**config.mk**
```make
export PLATFORM = ihp-sg13g2
export DESIGN_NAME = clk_period_meter
export DESIGN_NICKNAME = d
export VERILOG_FILES = /design/src/rtl/clk_period_meter.sv
export SDC_FILE = /design/constraint.sdc
export NUM_CORES = 1
export LEC_CHECK = 0
export BUFFER_PORTS_ARGS = -buffer_cell sg13g2_buf_4
export CAP_MARGIN = 40
export CORE_ASPECT_RATIO = 1.4
export CORE_MARGIN = 30
export CORE_UTILIZATION = 53
export CTS_BUF_LIST = sg13g2_buf_16
export DETAILED_ROUTE_END_ITERATION = 7
export GPL_TIMING_DRIVEN = 0
export HOLD_SLACK_MARGIN = 0.03
export PLACE_DENSITY_LB_ADDON = 0.12
export SLEW_MARGIN = 0
export SYNTH_ARGS = -nofsm -noshare
export SYNTH_HDL_FRONTEND = slang
export SYNTH_SLANG_ARGS = --single-unit
export TNS_END_PERCENT = 30
```
**constraint.sdc**
```tcl
create_clock -name i_clock50 -period 1.7 [get_ports i_clock50]
set_clock_uncertainty 0.15 [all_clocks]
set_input_delay 0.17 -clock i_clock50 [delete_from_list [all_inputs] [get_ports i_clock50]]
set_output_delay 0.17 -clock i_clock50 [all_outputs]
set_load 0.02 [all_outputs]
```
**src/rtl/clk_period_meter.sv**
```systemverilog
// -----------------------------------------------------------------------------
// clk_period_meter
//
// Measures the period and the high time of a slow clock that is asynchronous
// to the 50 MHz board clock. The result is given in board-clock cycles. The
// block also flags a clock that has stopped (stall).
//
// The measured clock passes through a two-flop synchronizer and then one
// history flop. A rising edge is seen when the synchronized level is 1 and the
// history is 0. A falling edge is the opposite case.
//
// A single run counter measures the time since the last reference event. Each
// rising edge in MEASURE publishes the period and the latched high time.
//
// Parameters
//   CNT_W    width of all counters and of the count outputs
//   TIMEOUT  cycles without a rising edge before the clock counts as stalled.
//            Valid range: 8 <= TIMEOUT < 2**CNT_W.
//
// Ports
//   i_clock50    in   1      board clock; the only clock domain of this block
//   i_nReset     in   1      asynchronous active-low reset
//   i_measClk    in   1      clock under measurement (asynchronous)
//   o_periodCnt  out  CNT_W  last measured period, in i_clock50 cycles
//   o_highCnt    out  CNT_W  last measured high time, in i_clock50 cycles
//   o_valid      out  1      one-cycle pulse when both counts update
//   o_changed    out  1      pulses with o_valid when the period differs from
//                            the previous one, or on the first result after
//                            arming
//   o_stalled    out  1      level; set when no rising edge arrives in time,
//                            cleared by the next o_valid
// -----------------------------------------------------------------------------
module clk_period_meter #(
    parameter int          CNT_W   = 24,
    parameter int unsigned TIMEOUT = 24'hFFFFFF
) (
    input  logic             i_clock50,
    input  logic             i_nReset,
    input  logic             i_measClk,
    output logic [CNT_W-1:0] o_periodCnt,
    output logic [CNT_W-1:0] o_highCnt,
    output logic             o_valid,
    output logic             o_changed,
    output logic             o_stalled
);

    localparam logic [CNT_W-1:0] TMO    = CNT_W'(TIMEOUT);
    localparam logic [CNT_W-1:0] TMO_M1 = CNT_W'(TIMEOUT - 1);
    localparam logic [CNT_W-1:0] ONE    = CNT_W'(1);
    // IDLE must not trust the synchronizer until its flops hold real samples.
    // Without this guard, a clock that is high at reset release looks low for
    // the first cycles (the flops reset to 0). IDLE would then arm on a false
    // edge.
    localparam logic [CNT_W-1:0] SETTLE = CNT_W'(3);

    typedef enum logic [1:0] {
        ST_IDLE    = 2'd0,
        ST_ARM     = 2'd1,
        ST_MEASURE = 2'd2
    } state_t;

    state_t           state_q, state_d;
    logic             sync1_q, sync2_q, hist_q;
    logic [CNT_W-1:0] runCnt_q, runCnt_d;
    logic [CNT_W-1:0] highLatch_q, highLatch_d;
    logic [CNT_W-1:0] periodCnt_q, periodCnt_d;
    logic [CNT_W-1:0] highCnt_q, highCnt_d;
    logic             valid_q, valid_d;
    logic             changed_q, changed_d;
    logic             stalled_q, stalled_d;
    logic             first_q, first_d;

    logic             rise;
    logic             fall;
    logic             lvl_low;
    logic             settled;
    logic             reach_tmo;
    logic [CNT_W-1:0] run_sat;

    assign rise      = sync2_q & ~hist_q;
    assign fall      = ~sync2_q & hist_q;
    assign lvl_low   = ~sync2_q & ~hist_q;
    assign settled   = (runCnt_q >= SETTLE);
    // The timeout event is the cycle in which the counter would step onto
    // TIMEOUT. A rising edge in that same cycle restarts the counter first,
    // so the edge wins. For the same reason a period of exactly TIMEOUT can
    // never be published as a measurement.
    assign reach_tmo = (runCnt_q == TMO_M1);
    assign run_sat   = (runCnt_q == TMO) ? TMO : runCnt_q + ONE;

    always_comb begin
        state_d     = state_q;
        runCnt_d    = runCnt_q;
        highLatch_d = highLatch_q;
        periodCnt_d = periodCnt_q;
        highCnt_d   = highCnt_q;
        valid_d     = 1'b0;
        changed_d   = 1'b0;
        stalled_d   = stalled_q;
        first_d     = first_q;

        case (state_q)
            ST_IDLE: begin
                if (lvl_low && settled) begin
                    state_d  = ST_ARM;
                    runCnt_d = ONE;
                end else begin
                    runCnt_d = run_sat;
                    if (reach_tmo) begin
                        stalled_d = 1'b1;
                    end
                end
            end

            ST_ARM: begin
                if (rise) begin
                    state_d  = ST_MEASURE;
                    runCnt_d = ONE;
                    first_d  = 1'b1;
                end else begin
                    runCnt_d = run_sat;
                    if (reach_tmo) begin
                        stalled_d = 1'b1;
                    end
                end
            end

            ST_MEASURE: begin
                if (rise) begin
                    periodCnt_d = runCnt_q;
                    highCnt_d   = highLatch_q;
                    valid_d     = 1'b1;
                    changed_d   = first_q | (runCnt_q != periodCnt_q);
                    first_d     = 1'b0;
                    stalled_d   = 1'b0;
                    runCnt_d    = ONE;
                end else if (reach_tmo) begin
                    // Clock stopped: keep the published counts and start over.
                    stalled_d = 1'b1;
                    state_d   = ST_IDLE;
                    runCnt_d  = ONE;
                end else begin
                    runCnt_d = runCnt_q + ONE;
                    if (fall) begin
                        highLatch_d = runCnt_q;
                    end
                end
            end

            default: begin
                state_d  = ST_IDLE;
                runCnt_d = ONE;
            end
        endcase
    end

    always_ff @(posedge i_clock50 or negedge i_nReset) begin
        if (!i_nReset) begin
            state_q     <= ST_IDLE;
            sync1_q     <= 1'b0;
            sync2_q     <= 1'b0;
            hist_q      <= 1'b0;
            runCnt_q    <= '0;
            highLatch_q <= '0;
            periodCnt_q <= '0;
            highCnt_q   <= '0;
            valid_q     <= 1'b0;
            changed_q   <= 1'b0;
            stalled_q   <= 1'b0;
            first_q     <= 1'b0;
        end else begin
            state_q     <= state_d;
            sync1_q     <= i_measClk;
            sync2_q     <= sync1_q;
            hist_q      <= sync2_q;
            runCnt_q    <= runCnt_d;
            highLatch_q <= highLatch_d;
            periodCnt_q <= periodCnt_d;
            highCnt_q   <= highCnt_d;
            valid_q     <= valid_d;
            changed_q   <= changed_d;
            stalled_q   <= stalled_d;
            first_q     <= first_d;
        end
    end

    assign o_periodCnt = periodCnt_q;
    assign o_highCnt   = highCnt_q;
    assign o_valid     = valid_q;
    assign o_changed   = changed_q;
    assign o_stalled   = stalled_q;

endmodule

```
Yosys cells after proc, flatten, opt, wreduce, memory -nomap -nowiden

Cells that the tools add are included.
Widths: inputs -> output; s select.

Output and inout bits: 51
Word-level logic and storage cells: 66
Register bits after elaboration: 105

Order comparisons: 1
Mux-type cells: 23
Add/subtract/negate cells: 1
Bitwise logic cells: 8
Eq/ne operators: 12
Reductions and logical operators: 9

Operators by type and width:

| kind                  | number |
|---|---|
| $mux 24               | 5 |
| $pmux 24 s3           | 1 |
| $eq 24x24->1 const B  | 2 |
| $add 24x1->24 const B | 1 |
| $ge 24x2->1 const B   | 1 |
| $ne 24x24->1          | 1 |
| $ne 2x2->1 const B    | 7 |
| $mux 1                | 10 |
| $mux 2                | 4 |
| $reduce_and 4->1      | 2 |
| $pmux 2 s3            | 1 |
| $reduce_and 3->1      | 2 |
| $not 1->1             | 4 |
| $and 1x1->1           | 3 |
| $pmux 1 s3            | 1 |
| $reduce_bool 3->1     | 1 |
| $eq 2x1->1 const B    | 1 |
| $eq 2x2->1 const B    | 1 |
| $logic_not 2->1       | 1 |
| $pmux 1 s2            | 1 |
| $reduce_and 2->1      | 1 |
| $reduce_bool 2->1     | 1 |
| $logic_and 1x1->1     | 1 |
| $or 1x1->1            | 1 |

Depth between registers and ports, before layout

Gate-level depths: netlist of the first run.

Word-level depth: 5
Depth in mapped cells: 9
Gate-level depth less buffers: 5

Worst setup path before layout of the first run

OpenSTA, ideal clock, no wires.

Path kind: reg2reg
From: reg runCnt_q[4]
To: reg highLatch_q[6]
Stages on the path, launching flop included: 10
Data arrival time: 1.319 ns
Path buffers: 4
Clock period less this slack: 1.587 ns
Path slack: 0.113 ns
Path through: dfrbpq_1 > buf_16 > nand4_1 > buf_4 > or4_2 > nor4_2 > nor4_2 > buf_8 > buf_16 > mux2_1

Word-level cells in the longest chain between the ends: 3

Ends and longest elaborated chain:

| item                              | line | text |
|---|---|---|
| start: declaration                | 64   | `logic [CNT_W-1:0] runCnt_q, runCnt_d;` |
| start signal: assignment          | 176  | `runCnt_q <= runCnt_d;` |
| $eq 24x24->1                      | 88   | `assign reach_tmo = (runCnt_q == TMO_M1);` |
| $not 1->1 (no source line)        | --   |  |
| $reduce_and 4->1 (no source line) | --   |  |
| end signal: assignment            | 177  | `highLatch_q <= highLatch_d;` |
| end: declaration                  | 65   | `logic [CNT_W-1:0] highLatch_q, highLatch_d;` |

Every way passes these cells.
A chain may end at the register's enable or synchronous reset.

Worst setup path in the final report of the first run

From: reg runCnt_q[1]
To: reg runCnt_q[20]

Word-level cells in the longest chain between the ends: 4
Elaborated cells on any way between the ends: 11

Ends and longest elaborated chain:

| item                                  | line          | text |
|---|---|---|
| $add 24x1->24 (tied with other cells) | 89, 143       |  |
| $mux 24 (tied with other cells)       | 137           | `end else if (reach_tmo) begin` |
| $mux 24 (on tied branches)            | 129, 104, 116 |  |
| $pmux 24 s3 (*)                       | 102           | `case (state_q)` |
| named net runCnt_d[20]                | 64            |  |

The timed path passes the listed nets; every way through them passes the cells marked *.

==> impl_metrics.json, run 1 <==
{
  "reg2reg_depth": 8,
  "antenna_found_initial": 0,
  "max_freq_ghz": 0.5963,
  "critPathTopFamily": "simple AND/OR/NAND/NOR gates",
  "io_buffers": 53,
  "clk_latency_ns": 0.22,
  "core.rowCount": 41,
  "criticalPathCategory": "flop to flop",
  "period_share": 0.9865,
  "cts_tree": "built",
  "hold_path_startpoint": "sync1_q$_DFF_PN0_",
  "path_clk_slew_ns": 0.03,
  "routed_via_density": 6.657,
  "status": "complete, but fails checks",
  "slew_viol_final": 0,
  "worst_pin_slew_ns": 0.2475,
  "violations": "max-fanout violations",
  "leakage_nw": 477.5,
  "track_usage": 0.06676,
  "startpoint_type": "flop",
  "core_um2": 17180,
  "rr_endpoint": "runCnt_q[20]$_DFF_PN0_",
  "vias": 3528,
  "r2r-start": "runCnt_q[1]$_DFF_PN0_",
  "boundaryPins": 54,
  "dpl-instance-area_um2": 10240,
  "drt_iter0_drc": 200,
  "finalSetupViolations": 0,
  "clockBufferDepth": 2,
  "cts_made_buffers": 17,
  "die_area_um2": 37010,
  "ys_seq_area_frac": 0.5588,
  "first_pass_iters": 4,
  "hold_depth": 0,
  "reg2reg_slack_ns": 0.02,
  "worstPathRequired_ns": 1.63,
  "cp_max_fo": 8,
  "antenna_left": 0,
  "relSlewSlack": 0.9013,
  "crit_buf_inv": 3,
  "antennaDiodeCount": 0,
  "dpl.hpwl_um": 13140,
  "n_tap_cell": 0,
  "crit_chain": "buf_8, buf_1, nand3_1, nor4_2, buf_1, nand4_1, xor2_1, a21oi_1",
  "cpMostUsedCell": "buf_1",
  "cpPeakStageDelay_ns": 0.20,
  "cp-end-kind": "flop",
  "fp.dieH_um": 215.9,
  "cts_sinks": 105,
  "hold_class": "flop to flop",
  "final_hold_viol_count": 0,
  "cellPowerDensity_nw_per_um2": 633.7,
  "grt_pass1_wl_um": 26520,
  "die_w_um": 171.4,
  "yosys_warnings": 1,
  "synth-seq-cells": 105,
  "place_congestion": 0.4984,
  "start_util": 0.5356,
  "syn_avg_cell_area_um2": 23.01,
  "critPathSlowestCell": "dfrbpq_1",
  "ir_drop_v": 0.01393,
  "final_area_um2": 11430,
  "final_common_cell": "dfrbpq_1",
  "first_global_vias": 3507,
  "nFillCells": 720,
  "synth.cell_area_um2": 9204,
  "arrival_ns": 1.61,
  "nNetsFinal": 528,
  "layout_common_cells": "dfrbpq_1 (102), buf_4 (67), mux2_1 (65)",
  "holdPathEnd": "sync2_q$_DFF_PN0_",
  "total_power_mw": 7.241,
  "grt_overflow": 0,
  "syn_nets": 403,
  "drv_fanout": 1,
  "grt_max_degree": 17,
  "min_period_ns": 1.677,
  "final_layout_size_suffix_gt1_frac": 0.2698,
  "yosysUniqueCellTypes": 31,
  "wl_per_cell_um": 34.12,
  "htreeDepth": 4,
  "root_buffer": "buf_16",
  "drc": 0,
  "synth_cells": 400,
  "areaGrowthSynthToFinish_pct": 24.15,
  "drv_cap": 0,
  "wl_um": 18090,
  "rsz0062_at_grt": "true"
}
## state kept, by name, indices dropped and copies added (netlist names)
name and cells:
first_q 1, highLatch_q 24, hist_q 1, o_changed 1, o_highCnt 24, o_periodCnt 24, o_stalled 1, o_valid 1
runCnt_q 24, state_q 2, sync1_q 1, sync2_q 1
## where the power goes
group	switching [mW]	total [mW]	internal, mW
clock	0.719	2.17	1.45
combinational	0.634	1.32	0.681
sequential	0.0909	3.75	3.66
## cells by family (layout without fill, tap and decap cells)
logic type,count (synthesis),after routing,share of synthesized area
XOR/XNOR,45,45,0.07096
buffers and inverters,52,182,0.09462
multiplexers,70,70,0.1390
AND/OR/NAND/NOR,85,85,0.09186
flip-flops,105,105,0.5588
AO/OA/AOI/OAI,43,43,0.04474
## repair_timing
action | 4_1_cts | 5_1_grt
endpoints found under the hold margin | 1 | 0
endpoints found under the setup margin | 49 | 71
setup buffers | 9 | 10
hold buffers | 1 | 0
gates resized for setup | 24 | 19
pin swaps | 8 | 12
## layer usage
layer	up-vias	routed length, µm	part of all wire	global-route usage
Metal1	1732	-	-	-
Metal2	1668	9214	0.51	0.1695
Metal3	128	8010	0.44	0.1033
Metal4	0	860	0.048	0.001720
Metal5	-	0	0	0
## worst max path at each step
stage,startpoint,to,slack (ns),cells past startpoint
2_1_floorplan,runCnt_q[4]$_DFF_PN0_,highLatch_q[6]$_DFFE_PN0P_,0.11,9
5_1_grt,runCnt_q[1]$_DFF_PN0_,runCnt_q[21]$_DFF_PN0_,-0.01,8
6_report,runCnt_q[1]$_DFF_PN0_,runCnt_q[20]$_DFF_PN0_,0.02,8
3_5_place_dp,runCnt_q[11]$_DFF_PN0_,highLatch_q[14]$_DFFE_PN0P_,-0.41,10
3_3_place_gp,runCnt_q[4]$_DFF_PN0_,highLatch_q[7]$_DFFE_PN0P_,-0.02,9
4_1_cts,runCnt_q[0]$_DFF_PN0_,runCnt_q[20]$_DFF_PN0_,0.002,7
## layout make-up
cell class	count	area (µm²)	area share
inverters	7	38.10	0.003334
clock buffers	17	771.1	0.06748
clock inverters	7	38.10	0.003334
flip-flops and latches	105	5149	0.4506
repair buffers	109	1374	0.1202
plain buffers	42	794.7	0.06955
multi-input cells	243	3262	0.2855
## metrics by stage
stage / setup TNS [ns] / hold slack (ns) / setup WS (ns) / utilization / std cells
2_1_floorplan: 0 / 0.03358 / 0.1129 / - / 400
3_3_place_gp: -0.2963 / 0.04034 / -0.02036 / 0.5804 / 453
5_1_grt: -0.06334 / 0.04765 / -0.01234 / 0.6650 / 530
6_report: 0 / 0.04420 / 0.02300 / 0.6650 / 530
3_5_place_dp: -11.59 / 0.04264 / -0.4054 / 0.5956 / 489
4_1_cts: 0 / 0.04709 / 0.002003 / 0.6535 / 521
## synth_stat cells (all sizes together)
library cell  instances  area share
a21o                  4      0.0055
a21oi                19       0.019
a221oi                1      0.0016
a22oi                 1      0.0012
and2                  2      0.0020
and3                  4      0.0055
and4                  3      0.0047
buf                  45       0.090
dfrbpq              105        0.56
inv                   7      0.0041
mux2                 70        0.14
nand2                17       0.014
nand2b                3      0.0030
nand3                14       0.014
nand4                12       0.014
nor2                 10      0.0079
nor2b                 1     0.00099
nor3                  4      0.0039
nor4                 13       0.019
o21ai                18       0.018
or3                   1      0.0014
or4                   1      0.0018
xnor2                24       0.038
xor2                 21       0.033
(Power assumes the default switching activity.)
==> run 2: changes to the inputs <==
--- a/config.mk
+++ b/config.mk
@@ -5,7 +5,7 @@
 export SDC_FILE = /design/constraint.sdc
 export NUM_CORES = 1
 export LEC_CHECK = 0
-export BUFFER_PORTS_ARGS = -buffer_cell sg13g2_buf_4
+export BUFFER_PORTS_ARGS = -buffer_cell sg13g2_buf_2
 export CAP_MARGIN = 40
 export CORE_ASPECT_RATIO = 1.4
 export CORE_MARGIN = 30
==> impl_metrics.json, run 2 (synthesis gave the netlist of run 1 again) <==
{
  "status": "complete, but fails checks",
  "violations": "max-fanout violations, negative setup slack",
  "crit_chain": "buf_8, buf_8, nand4_1, or4_2, nor4_2, nor4_2, buf_8, buf_16, buf_16, buf_1, mux2_1",
  "fp.dieH_um": 215.9,
  "cts_made_buffers": 17,
  "wl_um": 18090,
  "clock_power_share": 0.300,
  "p_seq_frac": 0.520,
  "period_share": 1.038,
  "clockBufferDepth": 2,
  "max_freq_ghz": 0.5665,
  "arrival_ns": 1.71,
  "total_power_mw": 7.225,
  "whs_ns": 0.04215,
  "drv_cap": 0,
  "core.rowCount": 41,
  "drc": 0,
  "slew_viol_final": 0,
  "worst_slack_ns": -0.06533,
  "cpMostUsedCell": "buf_8",
  "reg2reg_depth": 11,
  "root_buffer": "buf_16",
  "swShare": 0.1990,
  "criticalPathCategory": "flop to flop",
  "rsz0062_at_grt": "true",
  "hold_class": "flop to flop",
  "drv_fanout": 1,
  "min_period_ns": 1.765,
  "grt_max_degree": 17,
  "power_frac_comb": 0.180,
  "antenna_found_initial": 0,
  "critPathSlowestCell": "or4_2",
  "start_util": 0.5356,
  "final_common_cell": "dfrbpq_1",
  "dpl.hpwl_um": 13080,
  "final_area_um2": 11250,
  "postLayoutCoreUtil": 0.6549,
  "path_clk_slew_ns": 0.03,
  "htreeDepth": 4,
  "n_tap_cell": 0,
  "p_switching_mw": 1.438,
  "post-place-ws_ns": -0.4052,
  "cts_sinks": 105,
  "finalSetupViolations": 6,
  "core_um2": 17180,
  "p_int_mw": 5.787,
  "grt_pass1_wl_um": 26660,
  "cpPeakStageDelay_ns": 0.29,
  "cellPowerDensity_nw_per_um2": 642.0,
  "nNetsFinal": 541,
  "leakage_nw": 475.2,
  "drt_iter0_drc": 188,
  "grt_overflow": 0,
  "wl_per_cell_um": 33.31,
  "clk_latency_ns": 0.21,
  "relSlewSlack": 0.8992,
  "antenna_left": 0,
  "die_w_um": 171.4,
  "routed_via_density": 6.418,
  "cp_max_fo": 8,
  "first_pass_iters": 4,
  "io_buffers": 53,
  "nFillCells": 771,
  "dpl-instance-area_um2": 9961,
  "antennaDiodeCount": 0,
  "ir_drop_v": 0.008548,
  "hold_depth": 0,
  "boundaryPins": 54,
  "areaGrowthSynthToFinish_pct": 22.27,
  "worstPathRequired_ns": 1.65,
  "worst_pin_slew_ns": 0.2527,
  "place_congestion": 0.4995,
  "final_layout_size_suffix_gt1_frac": 0.2652,
  "first_global_vias": 3576,
  "layout_common_cells": "dfrbpq_1 (100), buf_2 (68), mux2_1 (65)",
  "cts_tree": "built",
  "vias": 3485,
  "startpoint_type": "flop",
  "final_hold_viol_count": 0,
  "track_usage": 0.06652,
  "cp-end-kind": "flop",
  "die_area_um2": 37010
}
run 2: cell type report:
| cell class | instances | area (µm²) | share of cell area |
|---|---|---|---|
| timing repair buffer | 122 | 1210 | 0.1075 |
| multi-input combinational | 243 | 3241 | 0.2879 |
| clock inverter | 7 | 38.10 | 0.003385 |
| clock buffer | 17 | 771.1 | 0.06852 |
| sequential | 105 | 5153 | 0.4578 |
| buffer | 42 | 803.8 | 0.07142 |
| inverter | 7 | 38.10 | 0.003385 |
run 2: worst paths after layout:
| check | startpoint | slack [ns] | endpoint |
|---|---|---|---|
| max in group asynchronous | i_nReset | 0.58 | o_highCnt[4]$_DFFE_PN0P_ |
| min | sync1_q$_DFF_PN0_ | 0.04 | sync2_q$_DFF_PN0_ |
| min reg2reg | sync1_q$_DFF_PN0_ | 0.04 | sync2_q$_DFF_PN0_ |
| min in group asynchronous | i_nReset | 0.35 | o_periodCnt[5]$_DFFE_PN0P_ |
| max | runCnt_q[2]$_DFF_PN0_ | -0.07 | highLatch_q[15]$_DFFE_PN0P_ |
| max reg2reg | runCnt_q[2]$_DFF_PN0_ | -0.07 | highLatch_q[15]$_DFFE_PN0P_ |
run 2: metal layers:
layer	up-vias	routed length, µm	global-route usage	part of all wire
Metal5	-	0	0	0
Metal4	0	1055	0.004422	0.058
Metal3	114	8063	0.1034	0.45
Metal2	1622	8971	0.1656	0.50
Metal1	1749	-	-	-
run 2: metrics by stage:
step                      setup TNS [ns]  instances
after floorplan                        0        400
after global placement            -13.60        453
after detailed placement          -11.76        491
after CTS                              0        529
after global routing              -1.106        543
final                            -0.2809        543
run 2: critical path, delay by kind of cell (launching register included):
family	cells	cell delay, ns
buffers and inverters	6	0.47
DFF	1	0.19
muxes	1	0.13
and+or+nand+nor	4	0.72
run 2: power by group through the flow:
stage	Clock, mW	Sequential, mW	Combinational [mW]
after detailed placement	0	3.78	1.15
after global placement	0	3.77	1.07
after global routing	2.28	3.77	1.40
after floorplan	0	3.80	0.748
final	2.17	3.76	1.30
after CTS	2.19	3.76	1.24
run 2: what timing repair did:
| item | 4_1_cts | 5_1_grt |
|---|---|---|
| gates resized for setup | 35 | 15 |
| pin swaps | 7 | 10 |
| hold buffers | 1 | 0 |
| setup endpoints to repair | 48 | 49 |
| hold endpoints to repair | 1 | 0 |
| setup buffers | 17 | 16 |
